--- config.mk ---
export PLATFORM = ihp-sg13g2
export DESIGN_NAME = rocketcpu_audio_regbank
export DESIGN_NICKNAME = d
export VERILOG_FILES = /design/src/rtl/rocketcpu_audio_regbank.sv
export SDC_FILE = /design/constraint.sdc
export NUM_CORES = 1
export LEC_CHECK = 0
export ABC_AREA = 1
export BUFFER_PORTS_ARGS = -buffer_cell sg13g2_buf_2
export CORE_ASPECT_RATIO = 0.75
export CORE_MARGIN = 20
export CORE_UTILIZATION = 55
export CTS_BUF_LIST = sg13g2_buf_2
export CTS_CLUSTER_DIAMETER = 50
export DETAILED_ROUTE_END_ITERATION = 6
export PLACE_DENSITY = 0.81
export SYNTH_ARGS = -nofsm -noshare
export SYNTH_HDL_FRONTEND = slang
export SYNTH_SLANG_ARGS = --single-unit
--- constraint.sdc ---
create_clock -name i_wb_clk -period 19.5 [get_ports i_wb_clk]
set_clock_uncertainty 0.2 [all_clocks]
set_input_delay 5.85 -clock i_wb_clk [delete_from_list [all_inputs] [get_ports i_wb_clk]]
set_output_delay 5.85 -clock i_wb_clk [all_outputs]
set_load 0.05 [all_outputs]
--- src/rtl/rocketcpu_audio_regbank.sv ---
// rocketcpu_audio_regbank
//
// Wishbone-slave register bank between the RocketCPU data bus and the audio
// datapath. The CPU writes N_PARAMS parameter registers with byte-lane
// enables. The audio core reads a set of read-only status snapshots that
// are captured from i_iparams on every i_sample_strobe.
//
// Optional feature macro: AUDIO_REGBANK_COMMIT_EN
//   defined   : parameters are double-buffered. CPU writes land in shadow
//               registers. A CTRL write arms a commit, and the next sample
//               strobe copies every shadow register into the live copy at
//               once.
//   undefined : there is no live copy. o_params shows the shadow registers
//               directly. The CTRL register is inert, and COMMIT_CNT counts
//               parameter writes instead of commits.
//
// Register map (byte addresses; only word-aligned addresses decode):
//   BASE_ADDR  + 4k     shadow parameter k          read/write
//   BASE_ADDR  + 0x100  CTRL  bit0 arm, bit1 abort   read {31'b0, pending}
//   BASE_ADDR  + 0x104  COMMIT_CNT (16 bit)          read-only
//   IBASE_ADDR + 4j     status snapshot j            read-only
//
// Ports:
//   i_wb_clk, i_wb_rst      clock, asynchronous active-high reset
//   i_wb_adr/dat/sel/we/cyc Wishbone request
//   o_wb_rdt, o_wb_ack      registered read data, one-cycle acknowledge
//   i_sample_strobe         one-cycle pulse per audio sample
//   o_params                live parameters, param k at [32k+31:32k]
//   i_iparams               raw status inputs, same flattening
//   o_commit_pending        a commit is armed
//   o_update                one-cycle pulse after the live parameters change
module rocketcpu_audio_regbank #(
  parameter int          N_PARAMS   = 16,
  parameter int          N_IPARAMS  = 4,
  parameter logic [31:0] BASE_ADDR  = 32'h1000_0000,
  parameter logic [31:0] IBASE_ADDR = 32'h1001_0000
) (
  input  logic                    i_wb_clk,
  input  logic                    i_wb_rst,
  input  logic [31:0]             i_wb_adr,
  input  logic [31:0]             i_wb_dat,
  input  logic [3:0]              i_wb_sel,
  input  logic                    i_wb_we,
  input  logic                    i_wb_cyc,
  output logic [31:0]             o_wb_rdt,
  output logic                    o_wb_ack,
  input  logic                    i_sample_strobe,
  output logic [32*N_PARAMS-1:0]  o_params,
  input  logic [32*N_IPARAMS-1:0] i_iparams,
  output logic                    o_commit_pending,
  output logic                    o_update
);

  localparam int          PIDX_W  = (N_PARAMS  > 1) ? $clog2(N_PARAMS)  : 1;
  localparam int          IIDX_W  = (N_IPARAMS > 1) ? $clog2(N_IPARAMS) : 1;
  localparam logic [31:0] PWIN    = 32'(4 * N_PARAMS);
  localparam logic [31:0] IWIN    = 32'(4 * N_IPARAMS);
  localparam logic [31:0] CNT_OFS = 32'h104;

  logic [31:0]       r_shadow [N_PARAMS];
  logic [31:0]       r_snap   [N_IPARAMS];
  logic [15:0]       r_commitCnt;
  logic              r_ack;
  logic              r_update;
  logic [31:0]       r_rdt;

  logic [31:0]       w_ofs;
  logic [31:0]       w_iofs;
  logic              w_aligned;
  logic              w_access;
  logic              w_paramHit;
  logic              w_snapHit;
  logic              w_cntHit;
  logic              w_paramWr;
  logic [PIDX_W-1:0] w_pIdx;
  logic [IIDX_W-1:0] w_iIdx;
  logic [31:0]       w_rdData;

  // Address decode. An address below a base wraps to a huge offset, so a
  // single unsigned compare against the window size is enough.
  assign w_access   = i_wb_cyc & ~r_ack;
  assign w_ofs      = i_wb_adr - BASE_ADDR;
  assign w_iofs     = i_wb_adr - IBASE_ADDR;
  assign w_aligned  = (i_wb_adr[1:0] == 2'b00);
  assign w_paramHit = w_aligned && (w_ofs < PWIN);
  assign w_snapHit  = w_aligned && (w_iofs < IWIN);
  assign w_cntHit   = w_aligned && (w_ofs == CNT_OFS);
  assign w_pIdx     = w_ofs[PIDX_W+1:2];
  assign w_iIdx     = w_iofs[IIDX_W+1:2];
  assign w_paramWr  = w_access && i_wb_we && w_paramHit;

  // Bus handshake. Ack toggles off after one cycle so every access gets
  // exactly one write edge. Read data is captured on that same edge,
  // before any register update takes effect.
  always_ff @(posedge i_wb_clk or posedge i_wb_rst) begin
    if (i_wb_rst) begin
      r_ack <= 1'b0;
      r_rdt <= '0;
    end else begin
      r_ack <= i_wb_cyc & ~r_ack;
      if (w_access) begin
        r_rdt <= w_rdData;
      end
    end
  end

  // Shadow parameter writes, one byte lane at a time.
  always_ff @(posedge i_wb_clk or posedge i_wb_rst) begin
    if (i_wb_rst) begin
      for (int k = 0; k < N_PARAMS; k++) begin
        r_shadow[k] <= '0;
      end
    end else if (w_paramWr) begin
      for (int b = 0; b < 4; b++) begin
        if (i_wb_sel[b]) begin
          r_shadow[w_pIdx][8*b +: 8] <= i_wb_dat[8*b +: 8];
        end
      end
    end
  end

  // Status snapshots follow every sample strobe, independent of commits.
  always_ff @(posedge i_wb_clk or posedge i_wb_rst) begin
    if (i_wb_rst) begin
      for (int j = 0; j < N_IPARAMS; j++) begin
        r_snap[j] <= '0;
      end
    end else if (i_sample_strobe) begin
      for (int j = 0; j < N_IPARAMS; j++) begin
        r_snap[j] <= i_iparams[32*j +: 32];
      end
    end
  end

`ifdef AUDIO_REGBANK_COMMIT_EN
  localparam logic [31:0] CTRL_OFS = 32'h100;

  logic [31:0] r_live [N_PARAMS];
  logic        r_pending;
  logic        w_ctrlHit;
  logic        w_ctrlWr;
  logic        w_commit;

  assign w_ctrlHit = w_aligned && (w_ofs == CTRL_OFS);
  assign w_ctrlWr  = w_access && i_wb_we && w_ctrlHit && i_wb_sel[0];
  assign w_commit  = i_sample_strobe && r_pending;

  // Commit engine. The strobe samples the old pending flag, so an arm
  // written on the strobe edge waits for the next strobe. A CTRL write on
  // the same edge as a commit is applied after the commit clears pending.
  always_ff @(posedge i_wb_clk or posedge i_wb_rst) begin
    if (i_wb_rst) begin
      for (int k = 0; k < N_PARAMS; k++) begin
        r_live[k] <= '0;
      end
      r_pending   <= 1'b0;
      r_commitCnt <= '0;
      r_update    <= 1'b0;
    end else begin
      r_update <= w_commit;
      if (w_commit) begin
        for (int k = 0; k < N_PARAMS; k++) begin
          r_live[k] <= r_shadow[k];
        end
        r_pending   <= 1'b0;
        r_commitCnt <= r_commitCnt + 16'd1;
      end
      if (w_ctrlWr) begin
        if (i_wb_dat[1]) begin
          r_pending <= 1'b0;
        end else if (i_wb_dat[0]) begin
          r_pending <= 1'b1;
        end
      end
    end
  end

  for (genvar k = 0; k < N_PARAMS; k++) begin : g_params
    assign o_params[32*k +: 32] = r_live[k];
  end
  assign o_commit_pending = r_pending;
`else
  // Without double-buffering, each accepted parameter write counts as an
  // update and becomes visible on the cycle after it is written.
  always_ff @(posedge i_wb_clk or posedge i_wb_rst) begin
    if (i_wb_rst) begin
      r_commitCnt <= '0;
      r_update    <= 1'b0;
    end else begin
      r_update <= w_paramWr;
      if (w_paramWr) begin
        r_commitCnt <= r_commitCnt + 16'd1;
      end
    end
  end

  for (genvar k = 0; k < N_PARAMS; k++) begin : g_params
    assign o_params[32*k +: 32] = r_shadow[k];
  end
  assign o_commit_pending = 1'b0;
`endif

  // Read mux. Unmapped or misaligned addresses read as zero.
  always_comb begin
    w_rdData = '0;
    if (w_paramHit) begin
      w_rdData = r_shadow[w_pIdx];
    end else if (w_snapHit) begin
      w_rdData = r_snap[w_iIdx];
    end else if (w_cntHit) begin
      w_rdData = {16'b0, r_commitCnt};
`ifdef AUDIO_REGBANK_COMMIT_EN
    end else if (w_ctrlHit) begin
      w_rdData = {31'b0, r_pending};
`endif
    end
  end

  assign o_wb_rdt = r_rdt;
  assign o_wb_ack = r_ack;
  assign o_update = r_update;

endmodule

==> flow_metrics.env, run 1 <==
export IMPL_critPathRequiredTime_ps=19790
export IMPL_timing_hold_violations_final=0
export IMPL_synthFlopType="dfrbpq_1"
export IMPL_placement_setup_worst_slack_ps=10930
export IMPL_highest_layer="Metal5"
export IMPL_ant_nets=0
export IMPL_detail_route_wirelength_metal2_mm=81.1
export IMPL_internal_cell_power_mw=2.09
export IMPL_final_layout_size_suffix_gt1_share_pct=22.2
export IMPL_finalSetupViolations=0
export IMPL_rsz0062_at_grt="false"
export IMPL_num_vias=29937
export IMPL_cts_tree="done"
export IMPL_area_growth_syn_to_layout_pct=10.9
export IMPL_global_route_usage_total_pct=15.7
export IMPL_vias_per_cell=6.92
export IMPL_critical_path_reg2reg_endpoint="o_params[27]$_DFFE_PP0P_"
export IMPL_antenna_diode_count=0
export IMPL_syn_area_mm2=0.0595
export IMPL_worstMarginPinSlew_ps=660
export IMPL_holdWs_ps=117
export IMPL_worst_hold_path_num_cells=2
export IMPL_numPlacedInstances=4179
export IMPL_cts_post_setup_buffers_inserted=0
export IMPL_worst_hold_path_type="reg2reg"
export IMPL_grt_start_max_net_pins=17
export IMPL_metal3RoutedLength_mm=77.1
export IMPL_area_share_of_the_largest_cell_type_after_synthesis_pct=56.8
export IMPL_p_comb_share_pct=5.8
export IMPL_grt_pass1_wl_mm=244
export IMPL_hold_path_startpoint="o_wb_rdt[9]$_DFFE_PP0P_"
export IMPL_gr_total_overflow=0
export IMPL_worstPathMaxFanout=8
export IMPL_clk_insertion_delay_late_ps=650
export IMPL_endpoint_kind="register"
export IMPL_timing_final_ws_setup_ps=11480
export IMPL_post_route_min_period_ps=8020
export IMPL_buffer_type_at_the_clock_tree_root="buf_2"
export IMPL_crit_path_start_kind="input pin"
export IMPL_clock_sinks=690
export IMPL_proportion_of_synthesized_chip_area_in_sequential_cells_pct=56.8
export IMPL_antenna_violations_before_repair=1
export IMPL_io_pins=748
export IMPL_synth_largest_area_cell="dfrbpq_1"
export IMPL_cts_root_to_sink_buffers=3
export IMPL_stdcell_count=4325
export IMPL_drv_slew=0
export IMPL_floorplan_die_width_um=420
export IMPL_r2r_start="o_wb_ack$_DFF_PP0_"
export IMPL_synthTopCellsByArea="dfrbpq_1 57%, nand2_1 9.1%, a22oi_1 6.0%"
export IMPL_last_weighted_congestion_value_of_the_routability_driven_placer=0.598
export IMPL_critical_path_class="in2reg"
export IMPL_floorplan_initialDensity_pct=56.1
export IMPL_layout_area_seq_mm2=0.0338
export IMPL_dominant_cell_by_count_in_the_synthesized_netlist="nand2_1"
export IMPL_reg2reg_depth=13
export IMPL_max_slew_margin_rel_pct=73.7
export IMPL_wl_metal4_mm=15.1
export IMPL_worst_ep_arrival_time_ps=8310
export IMPL_total_power_mw=2.53
export IMPL_fp_row_count=74
export IMPL_drt_first_iter_violations=2709
export IMPL_first_pass_iters=5
export IMPL_p_switching_mw=0.441
export IMPL_failing_checks="max-fanout violations"
export IMPL_drv_max_cap_violation_count=0
export IMPL_layout_filler_cells=5390
export IMPL_die_area_mm2=0.136
export IMPL_footprint_of_the_multi_input_gates_mm2=0.0203
export IMPL_cts_repair_resize_count=0
export IMPL_pins_over_their_fanout_limit=1
export IMPL_port_buffers=746
export IMPL_wire_length_per_cell_after_detailed_routing_um=40.1
export IMPL_die_h_um=325
export IMPL_finalNetCount=4495
export IMPL_run_status="complete, but fails checks"
export IMPL_post_synthesis_instance_total=3278
export IMPL_final_min_period_over_clock_period_pct=41.1
export IMPL_maximum_resistive_drop_on_vdd_uv=706
export IMPL_totalWireLength_mm=174
export IMPL_core_region_area_mm2=0.106
export IMPL_power_sequential_fraction_pct=76.3
export IMPL_drc_viols=0
export IMPL_tap_cells=0
export IMPL_first_global_vias=28704
export IMPL_synth_fp_nets=3479
export IMPL_cts_buffers_inserted=113
export IMPL_path_clk_slew_ps=80
export IMPL_fmax_ghz=0.125
export IMPL_yosys_top_cells_count="750 x nand2_1, 690 x dfrbpq_1, 391 x o21ai_1"
export IMPL_dp_final_hpwl_mm=142
export IMPL_p_per_area_mw_per_mm2=38.3
export IMPL_sw_frac_of_total_pct=17.4
export IMPL_avgSynthCellArea_um2=18.2
export IMPL_min_delay_endpoint="o_wb_rdt[9]$_DFFE_PP0P_"
export IMPL_leakagePower_nw=2860
export IMPL_synth_lib_cells_used_distinct=31
export IMPL_hold_buffers=0
export IMPL_tns_ps=0
export IMPL_yosysWarnings=1
export IMPL_htree_levels=4
export IMPL_postSynthRegisterBits=690
export IMPL_r2r_slack_ps=16790
export IMPL_p_clk_share_pct=17.9
-- cell usage in the layout (no fill, tap or decap), drive strengths merged, types with 9 or more instances in the layout --
| cell type | count |
|---|---|
| buf | 1335 |
| nor2b | 12 |
| dfrbpq | 690 |
| xnor2 | 9 |
| a22oi | 327 |
| mux2 | 128 |
| nand3 | 154 |
| nor2 | 123 |
| inv | 115 |
| nand2 | 819 |
| nor3 | 22 |
| a21oi | 181 |
| o21ai | 391 |
-- logic make-up (layout without fill, tap and decap cells) --
family	Yosys count	count (layout)	share of synthesized area (%)
mux	128	128	3.90
other cells	1	1	0.0122
xor+xnor	10	10	0.244
compound gates	905	905	14.8
simple gates	1141	1141	15.1
buf+inv	403	1450	9.20
flops	690	690	56.8
-- worst max-delay path by stage --
stage | from | endpoint | slack (ps) | cells past startpoint
after floorplan | i_wb_rst | o_params[0]$_DFFE_PP0P_ | 1670 | 1
after global placement | i_wb_adr[2] | o_wb_rdt[23]$_DFFE_PP0P_ | 10980 | 14
after detailed placement | i_wb_adr[2] | o_wb_rdt[23]$_DFFE_PP0P_ | 10930 | 14
after CTS | i_wb_adr[2] | o_wb_rdt[23]$_DFFE_PP0P_ | 11580 | 14
after global routing | i_wb_adr[2] | o_wb_rdt[23]$_DFFE_PP0P_ | 11430 | 14
final | i_wb_adr[2] | o_wb_rdt[23]$_DFFE_PP0P_ | 11480 | 14
-- power groups by stage --
stage                     clock (mW)  sequential, mW  combinational [mW]
after floorplan                    0            2.05              0.0712
after global placement             0            1.98               0.140
after detailed placement           0            1.98               0.143
after CTS                      0.440            1.93               0.144
after global routing           0.492            1.93               0.155
final                          0.454            1.93               0.146
-- flip-flops by register name, summed over array words and instances, names as in the netlist --
| register | cells |
|---|---|
| o_params | 512 |
| o_update | 1 |
| o_wb_ack | 1 |
| o_wb_rdt | 32 |
| r_commitCnt | 16 |
| r_snap | 128 |
-- critical path, stage by stage --
cell,delay [ps]
buf_2,80
inv_1,30
nor2_1,310
buf_1,240
buf_1,210
buf_1,250
buf_1,260
buf_1,230
buf_1,230
buf_1,240
a22oi_1,100
nand2_1,100
a21oi_1,80
a22oi_1,90
-- layout make-up --
cell class | instances | area share, %
Timing Repair Buffer | 1222 | 15.5
Tie cell | 1 | 0.0110
Multi-Input combinational cell | 2184 | 30.7
Sequential cell | 690 | 51.2
Inverter | 82 | 0.681
Clock inverter | 33 | 0.401
Clock buffer | 113 | 1.55
-- layer usage --
| layer | vias to the layer above | track usage, % |
|---|---|---|
| Metal1 | 13825 | - |
| Metal2 | 14411 | 37.3 |
| Metal3 | 1651 | 25.2 |
| Metal4 | 50 | 1.70 |
| Metal5 | - | 0.0148 |
-- through the flow --
stage / area [µm²] / util (%)
floorplan: 59500 / -
detailed placement: 64700 / 61.0
finish: 66000 / 62.2
global placement: 64700 / 61.0
CTS: 66000 / 62.2
global route: 66000 / 62.2
(Power assumes the default switching activity.)
==> run 2: changes to the inputs <==
==> constraint.sdc (replaced) <==
create_clock -name i_wb_clk -period 7.7 [get_ports i_wb_clk]
set_clock_uncertainty 0.2 [all_clocks]
set_input_delay 2.31 -clock i_wb_clk [delete_from_list [all_inputs] [get_ports i_wb_clk]]
set_output_delay 2.31 -clock i_wb_clk [all_outputs]
set_load 0.05 [all_outputs]
==> flow_metrics.env, run 2 (same netlist as run 1, synthesis figures left out) <==
export IMPL_cts_tree="done"
export IMPL_die_h_um=325
export IMPL_worst_ep_arrival_time_ps=4810
export IMPL_worstMarginPinSlew_ps=558
export IMPL_first_pass_iters=5
export IMPL_clock_sinks=690
export IMPL_wire_length_per_cell_after_detailed_routing_um=40.3
export IMPL_r2r_slack_ps=4730
export IMPL_grt_start_max_net_pins=17
export IMPL_crit_path_to="o_params[123]$_DFFE_PP0P_"
export IMPL_antenna_violations_before_repair=1
export IMPL_max_slew_margin_rel_pct=77.7
export IMPL_pins_over_their_fanout_limit=1
export IMPL_port_buffers=746
export IMPL_cts_root_to_sink_buffers=3
export IMPL_worstPathMaxFanout=8
export IMPL_grt_pass1_wl_mm=245
export IMPL_drv_max_cap_violation_count=0
export IMPL_vias_per_cell=6.87
export IMPL_final_common_cell="buf_2"
export IMPL_clk_insertion_delay_late_ps=650
export IMPL_holdWs_ps=113
export IMPL_finalSetupViolations=0
export IMPL_last_weighted_congestion_value_of_the_routability_driven_placer=0.573
export IMPL_hold_buffers=0
export IMPL_failing_checks="max-fanout violations"
export IMPL_crit_path_start_kind="input pin"
export IMPL_critical_path_startpoint="i_wb_cyc"
export IMPL_final_min_period_over_clock_period_pct=58.8
export IMPL_timing_hold_violations_final=0
export IMPL_timing_final_ws_setup_ps=3170
export IMPL_htree_levels=4
export IMPL_area_growth_syn_to_layout_pct=10.9
export IMPL_core_region_area_mm2=0.106
export IMPL_ant_nets=0
export IMPL_worst_hold_path_type="reg2reg"
export IMPL_drt_first_iter_violations=2471
export IMPL_floorplan_die_width_um=420
export IMPL_fmax_ghz=0.221
export IMPL_critical_path_reg2reg_endpoint="o_params[123]$_DFFE_PP0P_"
export IMPL_io_pins=748
export IMPL_cts_buffers_inserted=111
export IMPL_critical_path_class="in2reg"
export IMPL_tns_ps=0
export IMPL_run_status="complete, but fails checks"
export IMPL_tap_cells=0
export IMPL_finalNetCount=4499
export IMPL_rsz0062_at_grt="false"
export IMPL_cts_repair_resize_count=0
export IMPL_post_route_min_period_ps=4530
export IMPL_num_vias=29740
export IMPL_final_layout_size_suffix_gt1_share_pct=22.1
export IMPL_drv_slew=0
export IMPL_cts_post_setup_buffers_inserted=0
export IMPL_gr_total_overflow=0
export IMPL_antenna_diode_count=0
export IMPL_drc_viols=0
export IMPL_path_clk_slew_ps=80
export IMPL_die_area_mm2=0.136
export IMPL_placement_setup_worst_slack_ps=2690
export IMPL_fp_row_count=74
export IMPL_totalWireLength_mm=174
export IMPL_floorplan_initialDensity_pct=56.1
export IMPL_maximum_resistive_drop_on_vdd_uv=3220
export IMPL_reg2reg_depth=13
export IMPL_mostFrequentLayoutCells="859 x buf_2, 750 x nand2_1, 690 x dfrbpq_1"
export IMPL_global_route_usage_total_pct=15.8
export IMPL_first_global_vias=28875
export IMPL_leakagePower_nw=2870
export IMPL_dp_final_hpwl_mm=143
export IMPL_critPathRequiredTime_ps=7980
export IMPL_endpoint_kind="register"
export IMPL_r2r_start="o_wb_ack$_DFF_PP0_"
export IMPL_buffer_type_at_the_clock_tree_root="buf_2"
export IMPL_p_per_area_mw_per_mm2=96.7
export IMPL_largest_reg_flops=512
==> run 2: cell count changes in the layout (fill, tap and decap cells not counted) <==
cell and delta:
buf_1 +6, inv_1 -2, inv_2 -2, inv_4 -2
inv_8 +1
==> run 2: cell type report <==
class	instances	area (µm²)
fillers	5363	40200
clock inverters	28	230
clock buffers	113	1030
repair buffers	1228	10300
multi-input cells	2184	20300
tie cells	1	7.26
flip-flops and latches	690	33800
inverters	82	455
==> run 2: routing by layer <==
metal | up-vias | GRT usage (%) | wire length, µm
Metal1 | 13813 | - | -
Metal2 | 14264 | 37.6 | 81600
Metal3 | 1620 | 25.1 | 76500
Metal4 | 43 | 1.93 | 15700
Metal5 | - | 0.0272 | 382
==> run 2: how the worst min path moves through the flow <==
| stage | start | end | depth (start not counted) |
|---|---|---|---|
| global route | o_wb_rdt[15]$_DFFE_PP0P_ | o_wb_rdt[15]$_DFFE_PP0P_ | 2 |
| finish | o_wb_rdt[15]$_DFFE_PP0P_ | o_wb_rdt[15]$_DFFE_PP0P_ | 2 |
| global placement | o_wb_rdt[8]$_DFFE_PP0P_ | o_wb_rdt[8]$_DFFE_PP0P_ | 2 |
| floorplan | r_commitCnt[8]$_DFFE_PP0P_ | r_commitCnt[8]$_DFFE_PP0P_ | 1 |
| detailed placement | o_wb_rdt[15]$_DFFE_PP0P_ | o_wb_rdt[15]$_DFFE_PP0P_ | 2 |
| CTS | o_wb_rdt[15]$_DFFE_PP0P_ | o_wb_rdt[15]$_DFFE_PP0P_ | 2 |
==> run 2: critical path: stages <==
cell and delay [ps]:
buf_2 50, nor2b_1 310, inv_2 180, nor2b_1 120
nor2b_1 400, buf_1 250, buf_1 180, buf_1 170
buf_1 140, buf_1 160, buf_1 190, buf_1 180
nand3_1 110, nand2_1 60
==> run 2: per-stage QoR <==
step	cell area (µm²)	power, mW	utilization (%)	cells
floorplan	59600	5.23	-	3278
global placement	64800	5.36	61.0	4185
detailed placement	64800	5.36	61.0	4185
CTS	66000	6.36	62.2	4326
global route	66000	6.51	62.2	4326
finish	66000	6.39	62.2	4326
==> run 2: power by group <==
part           switching (mW)  total, mW  internal [mW]
Clock                   0.820       1.14          0.316
Sequential             0.0403       4.88           4.84
Combinational           0.245      0.366          0.120
==> run 3: changes to the inputs <==
--- a/config.mk
+++ b/config.mk
@@ -5,7 +5,7 @@
 export SDC_FILE = /design/constraint.sdc
 export NUM_CORES = 1
 export LEC_CHECK = 0
-export ABC_AREA = 1
+export ABC_AREA = 0
 export BUFFER_PORTS_ARGS = -buffer_cell sg13g2_buf_2
 export CORE_ASPECT_RATIO = 0.75
 export CORE_MARGIN = 20
==> constraint.sdc (replaced) <==
create_clock -name i_wb_clk -period 4.4 [get_ports i_wb_clk]
set_clock_uncertainty 0.2 [all_clocks]
set_input_delay 1.32 -clock i_wb_clk [delete_from_list [all_inputs] [get_ports i_wb_clk]]
set_output_delay 1.32 -clock i_wb_clk [all_outputs]
set_load 0.05 [all_outputs]
==> flow_metrics.env, run 3 <==
export IMPL_worst_hold_path_num_cells=1
export IMPL_layout_filler_cells=4667
export IMPL_path_clk_slew_ps=90
export IMPL_cts_root_to_sink_buffers=3
export IMPL_synthFlopType="dfrbpq_1"
export IMPL_cts_repair_resize_count=0
export IMPL_postSynthRegisterBits=690
export IMPL_worstMarginPinSlew_ps=565
export IMPL_num_vias=22052
export IMPL_cts_buffers_inserted=112
export IMPL_endpoint_kind="register"
export IMPL_timing_final_ws_setup_ps=1250
export IMPL_gr_total_overflow=0
export IMPL_drv_max_cap_violation_count=0
export IMPL_worst_hold_path_type="reg2reg"
export IMPL_last_weighted_congestion_value_of_the_routability_driven_placer=0.578
export IMPL_wire_length_per_cell_after_detailed_routing_um=52.7
export IMPL_p_per_area_mw_per_mm2=170
export IMPL_grt_start_max_net_pins=17
export IMPL_buffer_type_at_the_clock_tree_root="buf_2"
export IMPL_worstPathMaxFanout=8
export IMPL_max_slew_margin_rel_pct=77.4
export IMPL_dominant_cell_by_count_in_the_synthesized_netlist="dfrbpq_1"
export IMPL_reg2reg_depth=6
export IMPL_finalNetCount=3218
export IMPL_dp_final_hpwl_mm=130
export IMPL_run_status="complete, but fails checks"
export IMPL_grt_pass1_wl_mm=220
export IMPL_first_global_vias=23293
export IMPL_antenna_violations_before_repair=1
export IMPL_cp_num_cells=8
export IMPL_hold_buffers=0
export IMPL_area_growth_syn_to_layout_pct=12.6
export IMPL_synthTopCellsByArea="dfrbpq_1 58%, mux2_1 20%, mux4_1 11%"
export IMPL_critPathRequiredTime_ps=4690
export IMPL_synth_lib_cells_used_distinct=37
export IMPL_synth_largest_area_cell="dfrbpq_1"
export IMPL_post_route_min_period_ps=3150
export IMPL_drv_slew=0
export IMPL_holdWs_ps=98.1
export IMPL_cts_tree="done"
export IMPL_crit_chain="buf_2, nor4_1, nand4_1, nor3_2, and3_1, buf_1, nand2_1, mux2_1"
export IMPL_worst_ep_arrival_time_ps=3440
export IMPL_drt_first_iter_violations=1393
export IMPL_layout_area_seq_mm2=0.0338
export IMPL_die_area_mm2=0.134
export IMPL_placement_setup_worst_slack_ps=633
export IMPL_first_pass_iters=5
export IMPL_tap_cells=0
export IMPL_final_layout_size_suffix_gt1_share_pct=31.0
export IMPL_floorplan_initialDensity_pct=56.3
export IMPL_total_power_mw=11.2
export IMPL_avgSynthCellArea_um2=27.9
export IMPL_proportion_of_synthesized_chip_area_in_sequential_cells_pct=57.9
export IMPL_io_pins=748
export IMPL_global_route_usage_total_pct=14.9
export IMPL_maximum_resistive_drop_on_vdd_uv=2460
export IMPL_die_h_um=322
export IMPL_tns_ps=0
export IMPL_pins_over_their_fanout_limit=1
export IMPL_final_min_period_over_clock_period_pct=71.5
export IMPL_p_switching_mw=1.84
export IMPL_largest_reg_flops=512
export IMPL_area_share_of_the_largest_cell_type_after_synthesis_pct=57.9
export IMPL_power_sequential_fraction_pct=75.9
export IMPL_fmax_ghz=0.318
export IMPL_leakagePower_nw=2830
export IMPL_critical_path_class="in2reg"
export IMPL_htree_levels=4
export IMPL_yosysWarnings=1
export IMPL_clk_insertion_delay_late_ps=620
export IMPL_sw_frac_of_total_pct=16.4
export IMPL_path_delay_family="simple AND/OR/NAND/NOR gates"
export IMPL_cts_post_setup_buffers_inserted=0
export IMPL_timing_hold_violations_final=0
export IMPL_vias_per_cell=7.25
export IMPL_yosys_top_cells_count="690 x dfrbpq_1, 640 x mux2_1, 176 x mux4_1"
export IMPL_port_buffers=746
export IMPL_drc_viols=0
export IMPL_syn_area_mm2=0.0584
export IMPL_post_synthesis_instance_total=2094
export IMPL_clock_sinks=690
export IMPL_footprint_of_the_multi_input_gates_mm2=0.0216
export IMPL_totalWireLength_mm=160
export IMPL_p_clk_share_pct=17.6
export IMPL_slowest_delay_ps=400
export IMPL_finalSetupViolations=0
export IMPL_failing_checks="max-fanout violations"
export IMPL_rsz0062_at_grt="false"
export IMPL_floorplan_die_width_um=416
export IMPL_mostFrequentLayoutCells="872 x buf_2, 690 x dfrbpq_1, 640 x mux2_1"
export IMPL_ant_nets=0
export IMPL_p_comb_share_pct=6.4
export IMPL_fp_row_count=73
export IMPL_worstPathBufferInverterCount=2
export IMPL_synth_fp_nets=2295
export IMPL_crit_path_start_kind="input pin"
export IMPL_antenna_diode_count=0
export IMPL_final_common_cell="buf_2"
export IMPL_internal_cell_power_mw=9.37
export IMPL_cell_with_the_largest_stage_delay_on_the_worst_path="nand2_1"
export IMPL_core_region_area_mm2=0.104
-- run 3: cell type report --
cell class	instances	area share, %
sequential	690	51.4
multi-input combinational	1142	32.8
timing repair buffer	1050	13.7
clock buffer	113	1.56
clock inverter	27	0.361
inverter	20	0.188
tie	1	0.0110
-- run 3: worst paths after layout --
check                                             from                     endpoint  slack (ps)
max                                       i_wb_adr[20]    o_params[227]$_DFFE_PP0P_        1250
max reg2reg                         o_wb_ack$_DFF_PP0_    o_params[227]$_DFFE_PP0P_        1960
min in group asynchronous                     i_wb_rst    o_params[138]$_DFFE_PP0P_         890
min                        r_commitCnt[15]$_DFFE_PP0P_  r_commitCnt[15]$_DFFE_PP0P_         100
max in group asynchronous                     i_wb_rst    o_params[489]$_DFFE_PP0P_        2170
min reg2reg                r_commitCnt[15]$_DFFE_PP0P_  r_commitCnt[15]$_DFFE_PP0P_         100
-- run 3: cell families after synthesis --
logic type,synth area share (%)
and+or+nand+nor,3.62
other,0.0124
muxes,31.4
DFF,57.9
AOI/OAI and AO/OA,1.60
buffers and inverters,5.13
xor gates and xnor gates,0.398
-- run 3: power by group through the flow --
stage	logic (mW)	clock network (mW)	registers [mW]
floorplan	0.443	0	8.76
global placement	0.693	0	8.72
detailed placement	0.707	0	8.73
CTS	0.713	1.94	8.52
global route	0.756	2.15	8.50
finish	0.718	1.98	8.52
-- run 3: routing by layer --
metal,global-route usage [%],wire [µm]
Metal4,1.28,7680
Metal3,24.5,72600
Metal2,34.9,79800
Metal5,0,129
-- run 3: metrics by stage --
| step | area, µm² | cells | utilization (%) |
|---|---|---|---|
| after floorplan | 58400 | 2094 | - |
| after global placement | 64500 | 2903 | 62.2 |
| after detailed placement | 64500 | 2903 | 62.2 |
| after CTS | 65800 | 3043 | 63.4 |
| after global routing | 65800 | 3043 | 63.4 |
| final | 65800 | 3043 | 63.4 |
